File: src/rtl/log2_frac_iter.sv
// log2_frac_iter: iterative bfloat16 log2 producing {unbiased exponent, FRAC_BITS fraction bits}
// via a square-and-compare recurrence on the normalised mantissa, one bit per cycle.
module log2_frac_iter #(
    parameter int FRAC_BITS = 8,
    parameter int EXP_BIAS  = 127
) (
    input  logic                   clk,
    input  logic                   rst,
    input  logic                   in_valid,
    output logic                   in_ready,
    input  logic [7:0]             exp_in,
    input  logic [6:0]             frac_in,
    output logic                   out_valid,
    input  logic                   out_ready,
    output logic [8+FRAC_BITS-1:0] log_out,
    output logic                   flag_zero,
    output logic                   flag_nan
);
    typedef enum logic [1:0] {IDLE, CALC, DONE} state_t;
    state_t state, state_nx;
    logic [7:0] m, m_nx, int_part;
    logic [15:0] p;
    logic [FRAC_BITS-1:0] frac, frac_sh;
    logic [4:0] cnt;
    logic special, last;
    assign p = 16'(m) * 16'(m);
    assign m_nx = p[15] ? p[15:8] : p[14:7];
    assign frac_sh = FRAC_BITS'({frac, p[15]});
    assign last = cnt == 5'(FRAC_BITS - 1);
    assign special = exp_in == 8'h00 || exp_in == 8'hFF;
    assign in_ready = state == IDLE && !rst;
    always_ff @(posedge clk) begin
        if (rst) state <= IDLE;
        else state <= state_nx;
    end
    always_comb begin
        state_nx = state;
        state_nx = (state == IDLE && in_valid) ? (special ? DONE : CALC) :
                   (state == CALC && last) ? DONE :
                   (state == DONE && out_valid && out_ready) ? IDLE : state;
    end
    // Specials enter DONE at once; out_valid is raised one edge later from DONE itself.
    always_ff @(posedge clk) begin
        if (rst) begin
            m         <= '0;
            int_part  <= '0;
            frac      <= '0;
            cnt       <= '0;
            log_out   <= '0;
            out_valid <= 1'b0;
            flag_zero <= 1'b0;
            flag_nan  <= 1'b0;
        end else begin
            case (state)
                IDLE: if (in_valid) begin
                    int_part  <= exp_in - 8'(EXP_BIAS);
                    m         <= {1'b1, frac_in};
                    frac      <= '0;
                    cnt       <= '0;
                    log_out   <= '0;
                    flag_zero <= exp_in == 8'h00;
                    flag_nan  <= exp_in == 8'hFF;
                end
                CALC: begin
                    m    <= m_nx;
                    frac <= frac_sh;
                    cnt  <= cnt + 5'd1;
                    if (last) begin
                        log_out   <= {int_part, frac_sh};
                        out_valid <= 1'b1;
                    end
                end
                DONE: out_valid <= !(out_valid && out_ready);
                default: ;
            endcase
        end
    end
endmodule

File: config.mk
export PLATFORM = ihp-sg13g2
export DESIGN_NAME = log2_frac_iter
export DESIGN_NICKNAME = d
export VERILOG_FILES = /design/src/rtl/log2_frac_iter.sv
export SDC_FILE = /design/constraint.sdc
export NUM_CORES = 1
export LEC_CHECK = 0
export BUFFER_PORTS_ARGS = -buffer_cell sg13g2_buf_4
export CORE_MARGIN = 20
export CORE_UTILIZATION = 28
export DETAILED_ROUTE_END_ITERATION = 7
export PLACE_DENSITY = 0.55
export SLEW_MARGIN = 20
export SYNTH_ARGS = -nofsm -noshare
export SYNTH_HDL_FRONTEND = slang
export SYNTH_SLANG_ARGS = --single-unit
File: constraint.sdc
create_clock -name clk -period 3.25 [get_ports clk]
set_input_delay 0.325 -clock clk [delete_from_list [all_inputs] [get_ports clk]]
set_output_delay 0.325 -clock clk [all_outputs]
set_load 0.05 [all_outputs]
File: ihp-sg13g2_excerpts/config.mk
# Excerpt of ihp-sg13g2/config.mk
# A value set with ?= is a default, which the design's own settings replace.
export DONT_USE_CELLS += \
sg13g2_lgcp_1 \
sg13g2_sighold \
sg13g2_slgcp_1 \
sg13g2_dfrbp_2
export MIN_ROUTING_LAYER    ?= Metal2
export MAX_ROUTING_LAYER    ?= Metal5
File: ihp-sg13g2_excerpts/tech.lef
# Excerpt of ihp-sg13g2/lef/sg13g2_tech.lef
LAYER Metal2
  TYPE ROUTING ;
  DIRECTION VERTICAL ;
  PITCH 0.48 ;
  WIDTH 0.20 ;
END Metal2
LAYER Metal3
  TYPE ROUTING ;
  DIRECTION HORIZONTAL ;
  PITCH 0.42 ;
  WIDTH 0.20 ;
END Metal3
LAYER Metal4
  TYPE ROUTING ;
  DIRECTION VERTICAL ;
  PITCH 0.48 ;
  WIDTH 0.20 ;
END Metal4
LAYER Metal5
  TYPE ROUTING ;
  DIRECTION HORIZONTAL ;
  PITCH 0.42 ;
  WIDTH 0.20 ;
END Metal5
# Excerpt of ihp-sg13g2/lef/sg13g2_stdcell.lef
SITE CoreSite
  CLASS CORE ;
  SIZE 0.48 BY 3.78 ;
END CoreSite
File: ihp-sg13g2_excerpts/setRC.tcl
# Excerpt of ihp-sg13g2/setRC.tcl
# Resistance in kohm and capacitance in pF, per um of wire. Final timing uses extracted values instead.
set_layer_rc -layer Metal2 -resistance 2.53519E-03 -capacitance 1.69121E-04
set_layer_rc -layer Metal3 -resistance 1.54329E-03 -capacitance 1.82832E-04
set_layer_rc -layer Metal4 -resistance 6.31424E-04 -capacitance 1.66454E-04
set_layer_rc -layer Metal5 -resistance 6.84051E-04 -capacitance 8.57431E-05
set_wire_rc -signal -resistance 2.07259E-03 -capacitance 1.73072E-04
set_wire_rc -clock -resistance 2.48603E-03 -capacitance 1.44812E-04
File: ihp-sg13g2_excerpts/cells.lib
/* Parts of the Liberty data used for synthesis and timing (excerpt, values as in the source).
   Cells: for some kinds of gate, the type with the most instances after synthesis. It also covers
   part of the worst setup path after layout. Delay tables are given for some arcs of that path, cut
   to the rows and columns near its slews and loads. The other tables are samples, cut to their
   first index points. Everything else is left out. */
/* ihp-sg13g2/lib/sg13g2_stdcell_typ_1p20V_25C.lib */
library (sg13g2_stdcell_typ_1p20V_25C) {
  delay_model : table_lookup;
  capacitive_load_unit (1,pf);
  leakage_power_unit : "1pW";
  time_unit : "1ns";
  voltage_unit : "1V";
  nom_temperature : 25;
  nom_voltage : 1.2;
  operating_conditions (sg13g2_stdcell_typ_1p20V_25C) {
    process : 1;
    temperature : 25;
    voltage : 1.2;
  }
  lu_table_template (TIMING_DELAY_7x7ds1) {
    variable_1 : input_net_transition;
    variable_2 : total_output_net_capacitance;
  }
  power_lut_template (passive_POWER_7x1ds1) {
    variable_1 : input_transition_time;
  }
  cell (sg13g2_a21oi_1) {
    area : 9.072;
    cell_leakage_power : 114.477;
    pin (Y) {
      direction : "output";
      function : "!((A1*A2)+B1)";
      max_capacitance : 0.3;
    }
    pin (A1) {
      direction : "input";
      capacitance : 0.00301392;
    }
    pin (A2) {
      direction : "input";
      capacitance : 0.00304949;
    }
    pin (B1) {
      direction : "input";
      capacitance : 0.00287829;
    }
  }
  cell (sg13g2_buf_1) {
    area : 7.2576;
    pin (X) {
      direction : "output";
      function : "A";
      max_capacitance : 0.3;
      timing () {
        related_pin : "A";
        timing_sense : positive_unate;
        timing_type : combinational;
        cell_rise (TIMING_DELAY_7x7ds1) {
          index_1 ("0.0966, 0.174");
          index_2 ("0.001, 0.0234, 0.039");
          values ( \
            "0.0829743, 0.149228, 0.192875", \
            "0.103788, 0.170779, 0.214343" \
          );
        }
      }
    }
    pin (A) {
      direction : "input";
      capacitance : 0.00226339;
    }
  }
  cell (sg13g2_dfrbpq_1) {
    area : 48.9888;
    cell_leakage_power : 510.516;
    pin (Q) {
      direction : "output";
      function : "IQ";
      max_capacitance : 0.3;
    }
    pin (CLK) {
      direction : "input";
      capacitance : 0.00276968;
      internal_power () {
        rise_power (passive_POWER_7x1ds1) {
          index_1 ("0.0186, 0.0966, 0.174");
          values ( \
            "0.0110468, 0.0106605, 0.0106869" \
          );
        }
      }
    }
    pin (D) {
      direction : "input";
      capacitance : 0.00141962;
    }
    pin (RESET_B) {
      direction : "input";
      capacitance : 0.00508666;
    }
    ff (IQ,IQN) {
      clear : "RESET_B'";
      clocked_on : "CLK";
      next_state : "D";
    }
  }
  cell (sg13g2_mux2_2) {
    area : 19.9584;
    pin (X) {
      direction : "output";
      function : "(!S*A0)+(S*A1)";
      max_capacitance : 0.6;
      timing () {
        related_pin : "A0";
        timing_sense : positive_unate;
        timing_type : combinational;
        cell_fall (TIMING_DELAY_7x7ds1) {
          index_1 ("0.0186, 0.0966, 0.174");
          index_2 ("0.001, 0.0468");
          values ( \
            "0.117344, 0.205617", \
            "0.150593, 0.239095", \
            "0.178231, 0.268842" \
          );
        }
      }
    }
    pin (A0) {
      direction : "input";
      capacitance : 0.00277208;
    }
    pin (A1) {
      direction : "input";
      capacitance : 0.00287527;
    }
    pin (S) {
      direction : "input";
      capacitance : 0.00504218;
    }
  }
  cell (sg13g2_nand2_1) {
    area : 7.2576;
    cell_leakage_power : 81.2456;
    pin (Y) {
      direction : "output";
      function : "!(A*B)";
      max_capacitance : 0.3;
    }
    pin (A) {
      direction : "input";
      capacitance : 0.00288593;
    }
    pin (B) {
      direction : "input";
      capacitance : 0.00297812;
    }
  }
  cell (sg13g2_nand4_1) {
    area : 10.8864;
    pin (Y) {
      direction : "output";
      function : "!(A*B*C*D)";
      max_capacitance : 0.3;
      timing () {
        related_pin : "C";
        timing_sense : negative_unate;
        timing_type : combinational;
        cell_fall (TIMING_DELAY_7x7ds1) {
          index_1 ("0.0186, 0.0966, 0.174");
          index_2 ("0.001, 0.0234");
          values ( \
            "0.0791897, 0.257114", \
            "0.10484, 0.287102", \
            "0.122763, 0.31317" \
          );
        }
      }
    }
    pin (A) {
      direction : "input";
      capacitance : 0.00287103;
    }
    pin (B) {
      direction : "input";
      capacitance : 0.00301034;
    }
    pin (C) {
      direction : "input";
      capacitance : 0.00302907;
    }
    pin (D) {
      direction : "input";
      capacitance : 0.00299934;
    }
  }
  cell (sg13g2_nor2_1) {
    area : 7.2576;
    cell_leakage_power : 82.9235;
    pin (Y) {
      direction : "output";
      function : "!(A+B)";
      max_capacitance : 0.3;
    }
    pin (A) {
      direction : "input";
      capacitance : 0.00304068;
    }
    pin (B) {
      direction : "input";
      capacitance : 0.00291906;
    }
  }
  cell (sg13g2_o21ai_1) {
    area : 9.072;
    pin (Y) {
      direction : "output";
      function : "!((A1+A2)*B1)";
      max_capacitance : 0.3;
      timing () {
        related_pin : "A1";
        timing_sense : negative_unate;
        timing_type : combinational;
        cell_rise (TIMING_DELAY_7x7ds1) {
          index_1 ("0.0186, 0.0966");
          index_2 ("0.001, 0.0234");
          values ( \
            "0.0668415, 0.223627", \
            "0.0953483, 0.256032" \
          );
        }
      }
    }
    pin (A1) {
      direction : "input";
      capacitance : 0.00337155;
    }
    pin (A2) {
      direction : "input";
      capacitance : 0.0033406;
    }
    pin (B1) {
      direction : "input";
      capacitance : 0.00320963;
    }
  }
}
==> Word-level counts from Yosys, hierarchy flattened <==
Cells that the tools add are included.
{ "classes": {"reduce_logical": 18, "eq_ne": 6, "n_addsub": 2, "multipliers": 1, "mux": 16} }
{ "op_table": {"columns": ["operator", "n"], "rows": [
  ["$mux 16", 2],
  ["$pmux 16 s2", 1],
  ["$mul 8x8->16", 1],
  ["$mux 8", 2],
  ["$pmux 8 s2", 1],
  ["$pmux 7 s2", 1],
  ["$pmux 5 s2", 1],
  ["$eq 8x8->1 const B", 1],
  ["$logic_not 8->1", 1],
  ["$mux 2", 4],
  ["$sub 8x7->8 const B", 1],
  ["$mux 7", 1],
  ["$logic_and 1x1->1", 6],
  ["$reduce_and 2->1", 3],
  ["$add 5x1->5 const B", 1],
  ["$eq 5x3->1 const B", 1],
  ["$mux 5", 1],
  ["$ne 2x2->1 const B", 2],
  ["$reduce_bool 2->1", 2],
  ["$reduce_and 3->1", 1],
  ["$reduce_bool 3->1", 1],
  ["$eq 2x1->1 const B", 1],
  ["$eq 2x2->1 const B", 1],
  ["$logic_not 1->1", 2],
  ["4 further kinds", 4]
]} }
{ "word_totals": {"out_inout_bits": 20, "inputBits": 19, "ff_bits": 49, "elab_cells": 52} }

==> Longest topological paths before layout <==
{ "logic_depth": {"ltp_word": 6, "ltp_mapped": 17} }

==> Worst setup path before layout <==
Ideal clock, no wire load.
{ "synth_path": {"path_kind": "flip-flop to flip-flop", "from": "reg m[7]", "to": "reg m[0]", "setup_ns": 0.138, "t_arrival_ns": 2.134, "slack_ns": 0.978, "stages_incl_launch_ff": 16, "synth_period_minus_slack_ns": 2.272, "path_cell_list": "dfrbpq_1 -> buf_16 -> a22oi_1 -> o21ai_1 -> mux2_2 -> or2_1 -> buf_4 -> o21ai_1 -> nand4_1 -> and3_1 -> or4_1 -> and4_1 -> nor2_2 -> buf_8 -> mux2_1 -> a221oi_1"} }
{ "synth_between": {"elab_chain_len": 3} }
{ "synth_lines": {"columns": ["item", "line", "rtl"], "rows": [
  ["start, declared", "21", "logic [7:0] m, m_nx, int_part;"],
  ["start signal, assigned", "57", "m <= {1'b1, frac_in};"],
  ["start signal, assigned", "65", "m <= m_nx;"],
  ["$mul 8x8->16", "26", "assign p = 16'(m) * 16'(m);"],
  ["$mux 8", "27", "assign m_nx = p[15] ? p[15:8] : p[14:7];"],
  ["$pmux 8 s2", "54", "case (state)"]
]} }
Every way passes these cells.
A chain may end at the register's enable or synchronous reset.

==> Worst setup path after layout <==
{ "layout_path": {"from": "reg m[2]", "to": "reg m[2]"} }
Same word-level chain as after synthesis.

==> The excerpt's cells in the synthesized netlist <==
{ "synth_cells_by_type": {"columns": ["lib_cell", "n", "area_um2"], "rows": [
  ["nor2_1", 67, 486.3],
  ["a21oi_1", 63, 571.5],
  ["nand2_1", 59, 428.2],
  ["dfrbpq_1", 49, 2400.5],
  ["o21ai_1", 41, 372.0],
  ["buf_1", 37, 268.5],
  ["nand4_1", 15, 163.3],
  ["mux2_2", 1, 20.0],
  ["other types (29)", 281, 3189.0],
  ["total", 613, 7899.1]
]} }

==> Slew, load and delay along the final worst setup path <==
With extracted wires. A load is pins plus wire; the timer also models wire resistance, so a delay can differ from the table's value at that load.
{ "layout_path_start": {"path_kind": "flip-flop to flip-flop", "launch_clock_arrival_ns": 0.1749} }
{ "layout_arcs": {"columns": ["lib_cell", "arc", "edge_in_out", "input_wire_delay_ns", "input_slew_ns", "load_cap_pF", "arc_delay_ns", "t_out_ns"], "rows": [
  ["dfrbpq_1", "CLK->Q", "rise->rise", 0.0000, 0.0331, 0.0384, 0.2695, 0.4444],
  ["buf_1", "A->X", "rise->rise", 0.0014, 0.1608, 0.0326, 0.1924, 0.6382],
  ["buf_1", "A->X", "rise->rise", 0.0004, 0.1388, 0.0214, 0.1550, 0.7937],
  ["a22oi_1", "B2->Y", "rise->fall", 0.0001, 0.0955, 0.0110, 0.1087, 0.9025],
  ["and2_1", "B->X", "fall->fall", 0.0001, 0.0995, 0.0076, 0.1153, 1.0178],
  ["mux2_2", "A0->X", "fall->fall", 0.0001, 0.0351, 0.0103, 0.1423, 1.1602],
  ["or2_1", "A->X", "fall->fall", 0.0001, 0.0464, 0.0262, 0.1743, 1.3346],
  ["o21ai_1", "A2->Y", "fall->rise", 0.0003, 0.0931, 0.0084, 0.1406, 1.4755],
  ["nand4_1", "C->Y", "rise->fall", 0.0001, 0.1215, 0.0191, 0.2597, 1.7353],
  ["and3_1", "B->X", "fall->fall", 0.0003, 0.2470, 0.0124, 0.1747, 1.9102],
  ["or4_1", "C->X", "fall->fall", 0.0001, 0.0532, 0.0079, 0.2043, 2.1147],
  ["and4_1", "C->X", "fall->fall", 0.0001, 0.0563, 0.0113, 0.1188, 2.2336],
  ["nor2_2", "B->Y", "fall->rise", 0.0002, 0.0480, 0.0295, 0.1298, 2.3635],
  ["buf_1", "A->X", "rise->rise", 0.0004, 0.1377, 0.0342, 0.1906, 2.5546],
  ["mux2_1", "S->X", "rise->fall", 0.0003, 0.1452, 0.0042, 0.1948, 2.7496],
  ["o21ai_1", "A1->Y", "fall->rise", 0.0000, 0.0389, 0.0050, 0.1022, 2.8519]
]} }
{ "layout_path_end": {"t_arrival_ns": 2.8519, "required_ns": 3.2908, "slack_ns": 0.4389} }

==> flow_metrics.py <==
metrics = {
    "run_status": {
        "status": "finished, final reports clean",
    },
    "clocking": {
        "ctsHoldBuffers": 0,
        "cts_sinks": 49,
        "cts_resized": 0,
        "clk_path_buf_depth": 2,
        "path_clk_slew_ns": 0.03,
        "cts_buffers": 9,
        "htreeDepth": 3,
        "cts_tree": "done",
        "postCtsSetupBuffers": 0,
        "clk_latency_ns": 0.18,
        "cts_root_buffer": "buf_8",
    },
    "layout": {
        "nets": 730,
        "syn_to_final_growth_pct": 12.3,
        "insertedDiodeCount": 0,
        "design_area_mm2": 0.00887,
        "drive_gt1_share_pct": 7.82,
    },
    "die": {
        "dieArea_mm2": 0.0433,
        "row_count": 43,
        "die_w_um": 208,
        "start_util_pct": 29.0,
        "ios": 39,
        "design.core.area_mm2": 0.0272,
        "n_tap_cell": 0,
        "die_h_um": 208,
    },
    "detailed_routing": {
        "vias_per_cell": 6.33,
        "wl_metal4_um": 536,
        "first_pass_iters": 4,
        "wl_per_cell_um": 23.8,
        "vias": 4531,
        "final_antenna_net_count": 0,
        "drtIter0Drc": 306,
        "drc_errors": 0,
        "routed_wl_um": 17100,
        "wl_metal2_um": 9020,
        "top_layer": "Metal5",
        "metal3WireLength_um": 7490,
    },
    "yosys": {
        "ys_ff_latch": 49,
        "yosysTopAreaCell": "dfrbpq_1",
        "seq_area_frac_synth_pct": 30.4,
        "synth_top_area_share_pct": 30.4,
        "syn_area_per_cell_um2": 12.9,
        "synth_ff_type": "dfrbpq_1",
        "syn_inst": 613,
        "synth_top_cells_by_area": "dfrbpq_1 30%, a21oi_1 7.2%, nor2_1 6.2%",
        "synth_most_common_cell": "nor2_1",
        "synth_warnings": 1,
        "syn-cell-area_mm2": 0.00790,
        "synth_cell_types": 37,
        "netlist_top_cells_count": "67 x nor2_1, 63 x a21oi_1, 59 x nand2_1",
    },
    "setup_path": {
        "crit_path_end": "m[2]$_SDFFE_PP0P_",
        "r2r_end": "m[2]$_SDFFE_PP0P_",
        "end_kind": "flip-flop",
        "startpoint": "m[2]$_SDFFE_PP0P_",
        "r2r_cells": 15,
        "cp_max_fo": 8,
        "cp-start-kind": "flip-flop",
        "worstPathArrival_ns": 2.85,
        "critical_path_required_ns": 3.29,
        "path_class": "flip-flop to flip-flop",
        "r2r-start": "m[2]$_SDFFE_PP0P_",
        "r2r_setup_slack_ns": 0.44,
    },
    "power": {
        "peakVddDrop_v": 0.00180,
        "p_leak_nw": 1170,
        "power_density_mw_per_mm2": 174,
    },
    "job": {
        "cap_violations": 0,
    },
    "timing": {
        "fin_crit_ns": 2.81,
        "finalSetupViolCount": 0,
        "skew_ns": 0.00355,
        "rsz0062_at_grt": "no",
        "timing.final.crit_share_pct": 86.5,
        "finalHoldViolCount": 0,
        "worst_slew_pin_slew_ns": 0.347,
        "fmax_ghz": 0.356,
        "final_max_slew_viol_count": 0,
        "fin_setup_tns_ns": 0,
        "max_slew_margin_pct": 86.2,
        "hold_slack_ns": 0.298,
        "fin_ws_ns": 0.439,
        "drv_fanout": 0,
    },
    "global_routing": {
        "grt_usage_pct": 5.39,
        "grt_pass1_wl_um": 27600,
        "grt_overflow": 0,
        "grt_pass1_vias": 4557,
        "grt_max_degree": 9,
        "antenna_found_initial": 0,
    },
    "place": {
        "routabilityCongestion": 0.501,
        "dpl.hpwl_um": 13900,
        "place_ws_ns": 0.503,
        "place_area_mm2": 0.00862,
        "portBuffers": 38,
    },
    "worst_hold_path": {
        "hold_start": "log_out[8]$_SDFFE_PP0P_",
        "hold_class": "flip-flop to flip-flop",
    },
}
## critical path, cell delays in order (launching register included)
cell and delay, ns:
dfrbpq_1 0.27, buf_1 0.19, buf_1 0.16, a22oi_1 0.11
and2_1 0.12, mux2_2 0.14, or2_1 0.17, o21ai_1 0.14
nand4_1 0.26, and3_1 0.17, or4_1 0.20, and4_1 0.12
nor2_2 0.13, buf_1 0.19, mux2_1 0.19, o21ai_1 0.10
## cell type report
type	count	area, um2
Fill cell	1879	18400
Multi-Input combinational cell	492	4810
Sequential cell	49	2400
Timing Repair Buffer	96	973
Tie cell	49	356
Clock buffer	9	212
Inverter	14	76.2
Clock inverter	7	38.1
## placed cells by master (no fill, tap or decap), drive strengths merged, types with 21 or more instances in the layout
master,instances
buf,105
o21ai,41
nand2,61
nand2b,23
nand3,42
nor2,68
tiehi,49
inv,21
a21oi,65
dfrbpq,49
## through the flow
| stage | total power, W | util (%) | std cells |
|---|---|---|---|
| 2_1_floorplan | 0.00111 | - | 661 |
| 3_3_place_gp | 0.00117 | 31.7 | 700 |
| 3_5_place_dp | 0.00117 | 31.7 | 700 |
| 4_1_cts | 0.00155 | 32.6 | 716 |
| 5_1_grt | 0.00162 | 32.6 | 716 |
| 6_report | 0.00154 | 32.6 | 716 |
## cells by family after synthesis
| kind of cell | synth area share (%) |
|---|---|
| multiplexers | 2.55 |
| other | 0.0919 |
| AND/OR/NAND/NOR | 33.9 |
| flip-flops | 30.4 |
| XOR/XNOR | 3.49 |
| buffers and inverters | 8.59 |
| AO/OA/AOI/OAI | 20.9 |
## worst min-delay path by stage
stage / to / slack [ns] / cells past startpoint
2_1_floorplan: frac[6]$_SDFFE_PP0P_ / 0.28 / 2
3_3_place_gp: log_out[6]$_SDFFE_PP0P_ / 0.29 / 2
3_5_place_dp: log_out[6]$_SDFFE_PP0P_ / 0.29 / 2
4_1_cts: state[0]$_SDFFE_PP0P_ / 0.28 / 2
5_1_grt: state[0]$_SDFFE_PP0P_ / 0.29 / 2
6_report: log_out[8]$_SDFFE_PP0P_ / 0.30 / 2
## layer usage
| metal | GRT usage [%] | vias up |
|---|---|---|
| Metal1 | - | 2348 |
| Metal4 | 0 | 3 |
| Metal2 | 13.6 | 2070 |
| Metal3 | 8.47 | 110 |
| Metal5 | 0 | - |
## registers in the layout, summed over array words and instances, names as in the netlist
name / cells
cnt: 5
flag_nan: 1
flag_zero: 1
frac: 7
int_part: 8
log_out: 16
m: 8
out_valid: 1
state: 2
## where the power goes
| group | total [W] | internal [W] | switching [W] |
|---|---|---|---|
| combinational | 0.000316 | 0.000114 | 0.000202 |
| clock | 0.000373 | 0.000210 | 0.000161 |
| sequential | 0.000855 | 0.000840 | 0.0000152 |
| total | 0.00154 | 0.00116 | 0.000379 |
(Power assumes the default switching activity.)
